===== config.mk =====
export PLATFORM = ihp-sg13g2
export DESIGN_NAME = candy_vend_ctrl
export DESIGN_NICKNAME = d
export VERILOG_FILES = /design/src/rtl/candy_pkg.sv /design/src/rtl/ack_timer.sv /design/src/rtl/candy_vend_ctrl.sv
export SDC_FILE = /design/constraint.sdc
export NUM_CORES = 1
export LEC_CHECK = 0
export BUFFER_PORTS_ARGS = -buffer_cell sg13g2_buf_1
export CORE_MARGIN = 18
export CORE_UTILIZATION = 41
export DETAILED_ROUTE_END_ITERATION = 16
export PLACE_DENSITY_LB_ADDON = 0.05
export SYNTH_ARGS = -nofsm -noshare
export SYNTH_HDL_FRONTEND = slang
export SYNTH_SLANG_ARGS = --single-unit
export TNS_END_PERCENT = 30

===== constraint.sdc =====
create_clock -name clk -period 1.6 [get_ports clk]
set_input_delay 0.32 -clock clk [delete_from_list [all_inputs] [get_ports clk]]
set_output_delay 0.32 -clock clk [all_outputs]
set_load 0.01 [all_outputs]

===== src/rtl/candy_pkg.sv =====
// Shared definitions for the candy machine: state encoding and coin values.
package candy_pkg;

  typedef enum logic [1:0] {
    IDLE   = 2'd0,
    VEND   = 2'd1,
    CHANGE = 2'd2,
    FAULT  = 2'd3
  } state_e;

  localparam int unsigned NICKEL  = 5;
  localparam int unsigned DIME    = 10;
  localparam int unsigned QUARTER = 25;

  // Value in cents of the coins pulsed this cycle; simultaneous coins add up.
  function automatic int unsigned coin_sum(input logic five, input logic ten,
                                           input logic twentyfive);
    int unsigned s;
    s = 0;
    if (five)       s += NICKEL;
    if (ten)        s += DIME;
    if (twentyfive) s += QUARTER;
    return s;
  endfunction

endpackage


===== src/rtl/ack_timer.sv =====
// Counts cycles spent waiting for an actuator ack; flags the cycle in which the
// count would reach ACK_TIMEOUT.
module ack_timer #(
  parameter int unsigned ACK_TIMEOUT = 15
) (
  input  logic clk,
  input  logic rst,
  input  logic clr,
  input  logic en,
  output logic tc
);

  localparam int unsigned CntW = (ACK_TIMEOUT < 2) ? 1 : $clog2(ACK_TIMEOUT + 1);

  logic [CntW-1:0] cnt_q;

  // Wait counter: clear has priority over counting.
  always_ff @(posedge clk or negedge rst) begin
    if (!rst) begin
      cnt_q <= '0;
    end else if (clr) begin
      cnt_q <= '0;
    end else if (en) begin
      cnt_q <= cnt_q + 1'b1;
    end
  end

  // Terminal count depends only on en, so the FSM can use it without a loop through clr.
  always_comb begin
    tc = en && (cnt_q == CntW'(ACK_TIMEOUT - 1));
  end

endmodule


===== src/rtl/candy_vend_ctrl.sv =====
// Candy dispenser sequencer: coin credit accumulation, vend handshake, nickel-by-nickel
// change/refund and an actuator-stall fault.
module candy_vend_ctrl #(
  parameter int unsigned PRICE       = 25,
  parameter int unsigned MAX_CREDIT  = 95,
  parameter int unsigned CREDIT_W    = 7,
  parameter int unsigned ACK_TIMEOUT = 15
) (
  input  logic                clk,
  input  logic                rst,
  input  logic                five,
  input  logic                ten,
  input  logic                twentyfive,
  input  logic                cancel,
  input  logic                candy_ack,
  input  logic                change_ack,
  output logic                candy_req,
  output logic                change_req,
  output logic                coin_reject,
  output logic                fault,
  output logic [CREDIT_W-1:0] credit
);

  import candy_pkg::*;

  localparam logic [CREDIT_W:0]   MaxC    = (CREDIT_W + 1)'(MAX_CREDIT);
  localparam logic [CREDIT_W-1:0] PriceC  = CREDIT_W'(PRICE);
  localparam logic [CREDIT_W-1:0] NickelC = CREDIT_W'(NICKEL);

  state_e              state_q, state_d;
  logic [CREDIT_W-1:0] credit_q, credit_d;
  logic                coin_reject_d;
  logic                candy_req_q, change_req_q, fault_q, coin_reject_q;

  logic [CREDIT_W:0]   coin_s;
  logic [CREDIT_W:0]   credit_sum;
  logic                any_coin;
  logic                ack_ok;
  logic                timer_en, timer_clr, timer_tc;

  // Coin adder with one spare bit so the ceiling check cannot wrap.
  always_comb begin
    any_coin   = five | ten | twentyfive;
    coin_s     = (CREDIT_W + 1)'(coin_sum(five, ten, twentyfive));
    credit_sum = {1'b0, credit_q} + coin_s;
  end

  // Handshake bookkeeping: only acks matching the current request count.
  always_comb begin
    ack_ok    = ((state_q == VEND) && candy_ack) || ((state_q == CHANGE) && change_ack);
    timer_en  = ((state_q == VEND) || (state_q == CHANGE)) && !ack_ok;
    timer_clr = ack_ok || (state_d != state_q);
  end

  ack_timer #(
    .ACK_TIMEOUT(ACK_TIMEOUT)
  ) u_ack_timer (
    .clk(clk),
    .rst(rst),
    .clr(timer_clr),
    .en (timer_en),
    .tc (timer_tc)
  );

  // Next state, next credit and coin rejection.
  always_comb begin
    state_d       = state_q;
    credit_d      = credit_q;
    coin_reject_d = any_coin;
    case (state_q)
      IDLE: begin
        if (cancel && (credit_q != '0)) begin
          // Refund wins over vend; coins this cycle stay rejected.
          state_d = CHANGE;
        end else begin
          if (any_coin && (credit_sum <= MaxC)) begin
            credit_d      = credit_sum[CREDIT_W-1:0];
            coin_reject_d = 1'b0;
          end
          // Vend decision uses registered credit, giving one cycle of coin-to-vend latency.
          if (credit_q >= PriceC) begin
            state_d = VEND;
          end
        end
      end
      VEND: begin
        if (candy_ack) begin
          credit_d = credit_q - PriceC;
          state_d  = (credit_q == PriceC) ? IDLE : CHANGE;
        end else if (timer_tc) begin
          state_d = FAULT;
        end
      end
      CHANGE: begin
        if (change_ack) begin
          if (credit_q <= NickelC) begin
            credit_d = '0;
            state_d  = IDLE;
          end else begin
            credit_d = credit_q - NickelC;
          end
        end else if (timer_tc) begin
          state_d = FAULT;
        end
      end
      FAULT: begin
        if (cancel) begin
          state_d = CHANGE;
        end
      end
      default: begin
        state_d = IDLE;
      end
    endcase
  end

  // FSM state, credit and registered outputs decoded from the next state.
  always_ff @(posedge clk or negedge rst) begin
    if (!rst) begin
      state_q       <= IDLE;
      credit_q      <= '0;
      coin_reject_q <= 1'b0;
      candy_req_q   <= 1'b0;
      change_req_q  <= 1'b0;
      fault_q       <= 1'b0;
    end else begin
      state_q       <= state_d;
      credit_q      <= credit_d;
      coin_reject_q <= coin_reject_d;
      candy_req_q   <= (state_d == VEND);
      change_req_q  <= (state_d == CHANGE);
      fault_q       <= (state_d == FAULT);
    end
  end

  assign candy_req   = candy_req_q;
  assign change_req  = change_req_q;
  assign fault       = fault_q;
  assign coin_reject = coin_reject_q;
  assign credit      = credit_q;

endmodule


# == Word level (Yosys, flattened, before mapping) ==
# Index checks and enable logic that the tools add are counted.
# word_totals
ff_bits,17
in_bits,8
out_inout_bits,11
word_cells,69
# classes
add_sub_neg,6
order_cmp,3
n_eq_ne,13
muxes,23
bitwise_logic,2
n_reduce_logical,15
# op_table
operator,n
7-bit 2-to-1 mux,5
7-bit case mux with 3 select lines,1
2-bit 2-to-1 mux,8
8-bit 2-to-1 mux,2
7-bit by 8-bit adder with 8-bit output,1
8-bit by 5-bit adder with 8-bit output (second input constant),1
2-bit equality test (second input constant),4
8-bit by 7-bit less-or-equal comparator with 1-bit output (second input constant),1
4-bit 2-to-1 mux,2
2-bit != test (second input constant),4
2-bit case mux with 4 select lines,1
7-bit by 5-bit equality test with 1-bit output (second input constant),1
7-bit by 5-bit >= comparator with 1-bit output (second input constant),1
7-bit by 3-bit less-or-equal comparator with 1-bit output (second input constant),1
7-bit nonzero test,1
7-bit by 3-bit subtractor with 7-bit output (second input constant),1
7-bit by 5-bit subtractor with 7-bit output (second input constant),1
1-bit logical AND,6
3-bit by 4-bit adder with 5-bit output (second input constant),1
5-bit AND reduction,1
4-bit by 1-bit adder with 4-bit output (second input constant),1
2-bit by 1-bit equality test with 1-bit output (second input constant),2
4-bit equality test (second input constant),1
1-bit logical OR,3
other kinds (8),11

# == Depth between registers and ports, before layout ==
# Gate-level depths: netlist of the first run.
# depth
word_depth,12
depth_mapped,13

# == By module ==
# From an unflattened synthesis of the first run, not the netlist that was laid out.
# unflattened
hier_cells,244
area_unflattened_um2,3055.2
# by_module_without_submodules
mod,instances,cells_per_inst,area_per_inst_um2,seq_area_each_um2
candy_vend_ctrl,1,227,2726.8,636.9
ack_timer,1,17,328.4,196.0

# == Worst setup path after synthesis of the first run ==
# OpenSTA, ideal clock, no wires.
# synth_timing
kind,in2reg
startpoint,input twentyfive
endpoint,"register credit_q[6], in the netlist credit[6]"
arrival_ps,1575
required_ps,1478
slack_ps,-98
path_stages,12
path_cell_list,buf_8 -> nand3b_1 -> a21o_1 -> a221oi_1 -> a22oi_1 -> o21ai_1 -> nor4_1 -> or4_1 -> buf_4 -> buf_8 -> o21ai_1 -> o21ai_1
# synth_via
elab_chain_len,6
word_cells_on_any_way,10
cone_classes,1 x add/sub; 1 x order compare; 1 x eq/ne; 4 x mux; 1 x bitwise; 2 x reduce/logical
# synth_lines
element,line_no,rtl
"start, declared",candy_vend_ctrl.sv:13,"input logic twentyfive,"
8-bit 2-to-1 mux,candy_pkg.sv:22,if (twentyfive) s += QUARTER;
7-bit by 8-bit adder with 8-bit output,candy_vend_ctrl.sv:45,"credit_sum = {1'b0, credit_q} + coin_s;"
8-bit by 7-bit less-or-equal comparator with 1-bit output,candy_vend_ctrl.sv:76,if (any_coin && (credit_sum <= MaxC)) begin
1-bit logical AND,candy_vend_ctrl.sv:76,
2-bit != test (no source line),n/a,
5-bit AND reduction (no source line),n/a,
"end signal, assigned",candy_vend_ctrl.sv:128,credit_q <= credit_d;
"end, declared",candy_vend_ctrl.sv:31,"logic [CREDIT_W-1:0] credit_q, credit_d;"
# Several ways; a longest one is shown, not always the timed one. The select of a mux whose other input is x is not followed.
# A chain may end at the register's enable or synchronous reset.

# == Final worst setup path of the first run ==
# layout_timing
startpoint,input five
endpoint,"register credit_q[2], in the netlist credit[2]"
# layout_via
elab_chain_len,10
word_cells_on_any_way,15
cone_classes,3 x add/sub; 1 x order compare; 1 x eq/ne; 6 x mux; 2 x bitwise; 2 x reduce/logical
# layout_lines
element,line_no,rtl
"start, declared",candy_vend_ctrl.sv:11,"input logic five,"
3-bit 2-to-1 mux,candy_pkg.sv:20,if (five) s += NICKEL;
3-bit by 4-bit adder with 5-bit output,candy_pkg.sv:21,if (ten) s += DIME;
8-bit 2-to-1 mux,candy_pkg.sv:21,
8-bit by 5-bit adder with 8-bit output,candy_pkg.sv:22,
8-bit 2-to-1 mux,candy_pkg.sv:22,
7-bit by 8-bit adder with 8-bit output,candy_vend_ctrl.sv:45,
8-bit by 7-bit less-or-equal comparator with 1-bit output,candy_vend_ctrl.sv:76,
1-bit logical AND,candy_vend_ctrl.sv:76,
2-bit != test (no source line),n/a,
5-bit AND reduction (no source line),n/a,
# Several ways; a longest one is shown, not always the timed one. The select of a mux whose other input is x is not followed.

==> results of run 1 <==
[stage by stage]
| step | TNS [ns] | instances | setup WS, ns | instance area, um^2 |
|---|---|---|---|---|
| finish | -0.678 | 321 | -0.116 | 3660 |
| global route | -1.40 | 321 | -0.224 | 3660 |
| CTS | -0.554 | 321 | -0.0994 | 3660 |
| detailed placement | -2.52 | 312 | -0.363 | 3470 |
| global placement | -2.55 | 312 | -0.354 | 3470 |
| floorplan | -0.528 | 241 | -0.0977 | 3090 |
[what timing repair did]
item | in CTS | in global routing
setup endpoints to repair | 7 | 11
resized for setup | 11 | 2
setup buffers | 1 | 0
pin swaps | 15 | 7
[where the power goes]
part,switching (mW),total (mW),internal [mW]
logic,0.917,1.61,0.696
registers,0.0786,0.860,0.781
clock network,0.104,0.224,0.120
total,1.10,2.70,1.60
[how the worst max path moves through the flow]
stage | from | end | slack [ns] | depth (start not counted)
2_1_floorplan | twentyfive | credit[6] | -0.1 | 12
3_3_place_gp | ten | credit[2] | -0.35 | 11
3_5_place_dp | twentyfive | credit[2] | -0.36 | 13
4_1_cts | five | credit[2] | -0.1 | 11
5_1_grt | ten | credit[2] | -0.22 | 12
6_report | five | credit[2] | -0.12 | 11
[kinds of logic (layout without fill, tap and decap cells)]
family                    after synthesis  in the layout  synth area share [%]
buffers and inverters                  26            106                  11.7
xor gates and xnor gates               10             10                  4.69
AOI/OAI and AO/OA                      71             71                  23.6
DFF                                    17             17                  26.9
and+or+nand+nor                       115            115                  31.3
muxes                                   2              2                  1.82
[layout make-up]
class | count | area share [%]
clock inverters | 3 | 0.446
flip-flops and latches | 17 | 22.7
multi-input cells | 198 | 52.3
repair buffers | 87 | 20.9
clock buffers | 5 | 1.98
inverters | 11 | 1.68
[state kept, by name, indices dropped and copies added, names as in the netlist]
signal             count
state_q                2
change_req             1
fault                  1
coin_reject            1
u_ack_timer.cnt_q      4
credit                 7
candy_req              1
[cells in the mapped netlist (2+ instances only)]
cell / instances / area [um^2]
xnor2_1: 4 / 58.1
nand2b_1: 13 / 118
a21oi_1: 16 / 145
xor2_1: 6 / 87.1
buf_4: 5 / 72.6
or2_1: 2 / 18.1
nor3_1: 7 / 63.5
nor2_1: 35 / 254
and3_1: 2 / 25.4
a221oi_1: 8 / 116
nor2b_1: 7 / 63.5
nand3_1: 9 / 81.6
o21ai_1: 32 / 290
a22oi_1: 6 / 65.1
dfrbpq_1: 17 / 833
and2_1: 4 / 36.3
nand4_1: 2 / 21.8
nand2_1: 27 / 196
buf_8: 7 / 165
inv_1: 10 / 54.4
a21o_1: 9 / 114
nand3b_1: 3 / 38.1
[worst max-delay path: stages]
cell,delay [ns]
buf_16,0.06
nand3b_1,0.13
a21o_1,0.13
a221oi_1,0.21
nand2_1,0.08
a221oi_1,0.21
nor4_2,0.09
or4_1,0.29
buf_8,0.11
nand3b_1,0.10
o21ai_1,0.05
[routing by layer]
| layer | share of wire, % | routed length (um) |
|---|---|---|
| Metal2 | 49 | 3210 |
| Metal3 | 50 | 3280 |
| Metal4 | 1.1 | 69 |
| Metal5 | 0 | 0 |
==> impl_metrics.tcl, run 1 <==
set metrics [dict create \
    ff2ff_path_depth 10 \
    multi_input_area_um2 1910 \
    arrival_ns 1.78 \
    synth.ff_latch_count 17 \
    syn-num-nets 249 \
    clock_path_buffers 2 \
    fin_skew_ns 0.00380 \
    total_power_mw 2.70 \
    drc 0 \
    grtUsagemetal4_pct 0 \
    yosysWarnings 1 \
    final_antenna_net_count 0 \
    violations "setup timing" \
    insertion_delay_ns 0.18 \
    routed_via_density 5.74 \
    layout_common_cells "buf_1 (77), nor2_1 (34), o21ai_1 (32), nand2_1 (27), dfrbpq_1 (17)" \
    status "finished with violations" \
    drv_fanout 0 \
    p_per_area_nw_per_um2 737 \
    area_growth_syn_to_layout_pct 18.4 \
    ys_seq_area_share_pct 26.9 \
    ir_drop_v 0.00642 \
    htree_levels 2 \
    numClockSinks 17 \
    row_count 22 \
    hold_buffers 0 \
    grt_setup_unrepaired "true" \
    grt_pass1_vias 1999 \
    fin_crit_sh_pct 107 \
    die_y_um 123 \
    clkTransAtPathRegs_ns 0.04 \
    dieArea_um2 15100 \
    reg2reg_from "credit[1]" \
    final_util_pct 51.0 \
    max_slew.worst_pin.slew_ns 0.253 \
    busiest_layer "Metal2" \
    grt_pass1_wl_mm 11.1 \
    io_pins 19 \
    die_w_um 123 \
    antenna_found_initial 0 \
    cp_max_fo 4 \
    fillers 460 \
    diodes 0 \
    path_class "in2reg" \
    fin_crit_ns 1.72 \
    finalWirelength_mm 6.56 \
    synth_cell_types 32 \
    dr.pass1.iters 4 \
    cp_data_required_time_ns 1.66 \
    metal2_usage_pct 13.9 \
    max_freq_ghz 0.583 \
    cp-start-kind "primary input" \
    min_path_cells 2 \
    nets 328 \
    p_leak_nw 232 \
    initial_utilization_pct 43.1 \
    nWellTaps 0 \
    gr-total-overflow 0 \
    core_area_um2 7190 \
    syn_area_per_cell_um2 12.8 \
    cts_made_buffers 5 \
    netlist_area_um2 3090 \
    hold_violations 0 \
    dp_hpwl_mm 5.33 \
    timing.rr.end "credit[2]" \
    drive_gt1_share_pct 5.92 \
    regToRegSetupSlack_ns -0.05 \
    drt-initial-drc-count 48 \
    gp_congestion 0.460 \
    ys.flop_type "dfrbpq_1" \
    portBuffers 18 \
    final_common_cell "buf_1" \
    relSlewSlack_pct 89.9 \
    register_area_um2 833 \
    syn_inst 241 \
    finalSetupViolations 7 \
    cts_tree "done" \
    grt.metal3_usage_pct 11.3 \
    cp-end-kind "flop" \
    maxCapViolCount 0 \
    hold_ws_ns 0.323 \
    hold_start "u_ack_timer.cnt_q[0]" \
    drv_slew 0 \
    hold_end "u_ack_timer.cnt_q[0]" \
    vias 1843 \
    track_usage_pct 6.23 \
    grt_max_degree 9 \
    hold_class "reg2reg" \
    fin_ws_ns -0.116 \
    clockRootBuffer "buf_4" \
    wire_per_inst_um 20.4 \
]
(Power assumes the default switching activity.)
==> run 2: changes to the inputs <==
--- a/config.mk
+++ b/config.mk
@@ -5,7 +5,7 @@
 export SDC_FILE = /design/constraint.sdc
 export NUM_CORES = 1
 export LEC_CHECK = 0
-export BUFFER_PORTS_ARGS = -buffer_cell sg13g2_buf_1
+export BUFFER_PORTS_ARGS = -buffer_cell sg13g2_buf_2
 export CORE_MARGIN = 18
 export CORE_UTILIZATION = 41
 export DETAILED_ROUTE_END_ITERATION = 16
==> run 2 against run 1 <==
The run still ends with setup timing unresolved; first-iteration DRC count grew 120%; non-clock buffer count grew 10; core utilization increased by 1.2 points; cell area grew 2.3%; critical endpoint is now credit[1]; critical path type unchanged; sequential share of layout area is 0.51 points lower; critical path depth stayed put; largest cell class unchanged.
==> impl_metrics.tcl, run 2 (synthesis results as in run 1) <==
set metrics [dict create \
    p_per_area_nw_per_um2 736 \
    row_count 22 \
    startpoint "five" \
    final_common_cell "buf_1" \
    fin_ws_ns -0.130 \
    dpl.cell_count 311 \
    relSlewSlack_pct 89.8 \
    core_area_um2 7190 \
    insertion_delay_ns 0.19 \
    die_y_um 123 \
    nets 338 \
    grt_pass1_wl_mm 11.1 \
    metal2_usage_pct 15.3 \
    cp_data_required_time_ns 1.66 \
    finalSetupViolations 8 \
    cts_tree "done" \
    numClockSinks 17 \
    track_usage_pct 6.36 \
    clockRootBuffer "buf_4" \
    clock_path_buffers 2 \
    fillers 457 \
    io_pins 19 \
    regToRegSetupSlack_ns -0.05 \
    crit_path_max_incr_delay_ns 0.27 \
    initial_utilization_pct 43.1 \
    dp_hpwl_mm 5.31 \
    diodes 0 \
    fin_crit_sh_pct 108 \
    status "finished with violations" \
    clkTransAtPathRegs_ns 0.04 \
    final_antenna_net_count 0 \
    cts_made_buffers 5 \
    cp-start-kind "primary input" \
    stdcell_count 331 \
    multi_input_area_um2 1910 \
    max_freq_ghz 0.578 \
    register_area_um2 833 \
    gp_congestion 0.454 \
    grt_setup_unrepaired "true" \
    path_delay_family "compound AO/OA/AOI/OAI gates" \
    maxCapViolCount 0 \
    die_w_um 123 \
    cp-end-kind "flop" \
    layout_common_cells "buf_1 (70), nor2_1 (35), o21ai_1 (32), nand2_1 (26), buf_2 (22)" \
    crit_path_cell_trace "buf_16, nand3b_1, a21o_1, a221oi_1, a22oi_1, o21ai_1, nor4_2, or4_1, buf_2, buf_1, o21ai_1" \
    area_growth_syn_to_layout_pct 21.1 \
    finalWirelength_mm 6.92 \
    fin_skew_ns 0.00367 \
    hold_violations 0 \
    fin_crit_ns 1.73 \
    cp_max_fo 4 \
    ir_drop_v 0.00777 \
    nWellTaps 0 \
    portBuffers 18 \
    dr.pass1.iters 4 \
    place_ws_ns -0.326 \
    p_leak_nw 228 \
    grt_pass1_vias 1978 \
    hold_class "in2async" \
    arrival_ns 1.79 \
    cp_num_buf_inv 3 \
    grtUsagemetal4_pct 0.154 \
    dieArea_um2 15100 \
    vias 2008 \
    drc 0 \
    ff2ff_path_depth 10 \
    largest_reg_flops 7 \
    wire_per_inst_um 20.9 \
    max_slew.worst_pin.slew_ns 0.255 \
    drv_slew 0 \
    reg2reg_from "credit[4]" \
    busiest_layer "Metal2" \
    path_depth 11 \
    antenna_found_initial 0 \
    htree_levels 2 \
    path_class "in2reg" \
    grt.metal3_usage_pct 10.6 \
    routed_via_density 6.07 \
    violations "setup timing" \
    drv_fanout 0 \
    cp_common_cell "o21ai_1" \
    drt-initial-drc-count 107 \
    gr-total-overflow 0 \
    drive_gt1_share_pct 10.9 \
    slowest_stage "or4_1" \
    grt_max_degree 9 \
]
==> run 2: cell types whose count changed in the layout (fill, tap and decap cells not counted), sizes merged <==
cell	previous run	this run
buf	92	102
==> run 2: path summary, 6_finish.rpt <==
| path | to |
|---|---|
| setup / recovery | credit[1] |
| hold / removal | state_q[0] |
| setup reg to reg | credit[1] |
| hold reg to reg | u_ack_timer.cnt_q[0] |
| max in group asynchronous | coin_reject |
| min in group clk | u_ack_timer.cnt_q[0] |
==> run 2: per-stage QoR <==
stage	area (um^2)	hold WS (ns)	power [mW]	TNS (ns)	utilization (%)
2_1_floorplan	3090	0.294	2.03	-0.528	-
3_3_place_gp	3490	0.311	2.45	-2.18	48.5
3_5_place_dp	3490	0.313	2.43	-2.24	48.5
4_1_cts	3720	0.320	2.72	-0.491	51.7
5_1_grt	3740	0.311	3.01	-1.50	52.1
6_report	3740	0.321	2.76	-0.746	52.1
==> run 2: repair_timing <==
| action | CTS | global route |
|---|---|---|
| setup endpoints to repair | 7 | 9 |
| resized for setup | 8 | 2 |
| setup buffers | 9 | 3 |
| hold buffers | 0 | 0 |
| pin swaps | 18 | 9 |
==> run 2: per-layer routing <==
metal	wire length [um]	part of all wire, %	vias to the layer above
Metal3	3240	47	44
Metal5	0	0	-
Metal4	288	4.2	0
Metal2	3390	49	937
Metal1	-	-	1027
==> run 2: area by class of cell <==
type / count / area share [%]
multi-input cells: 198 / 51.1
repair buffers: 97 / 22.6
flip-flops and latches: 17 / 22.2
clock buffers: 5 / 1.94
inverters: 11 / 1.65
clock inverters: 3 / 0.436
==> run 2: power by group <==
| group | switching (mW) | total, mW | internal [mW] |
|---|---|---|---|
| clock network | 0.106 | 0.226 | 0.120 |
| registers | 0.0742 | 0.855 | 0.781 |
| logic | 0.952 | 1.68 | 0.723 |
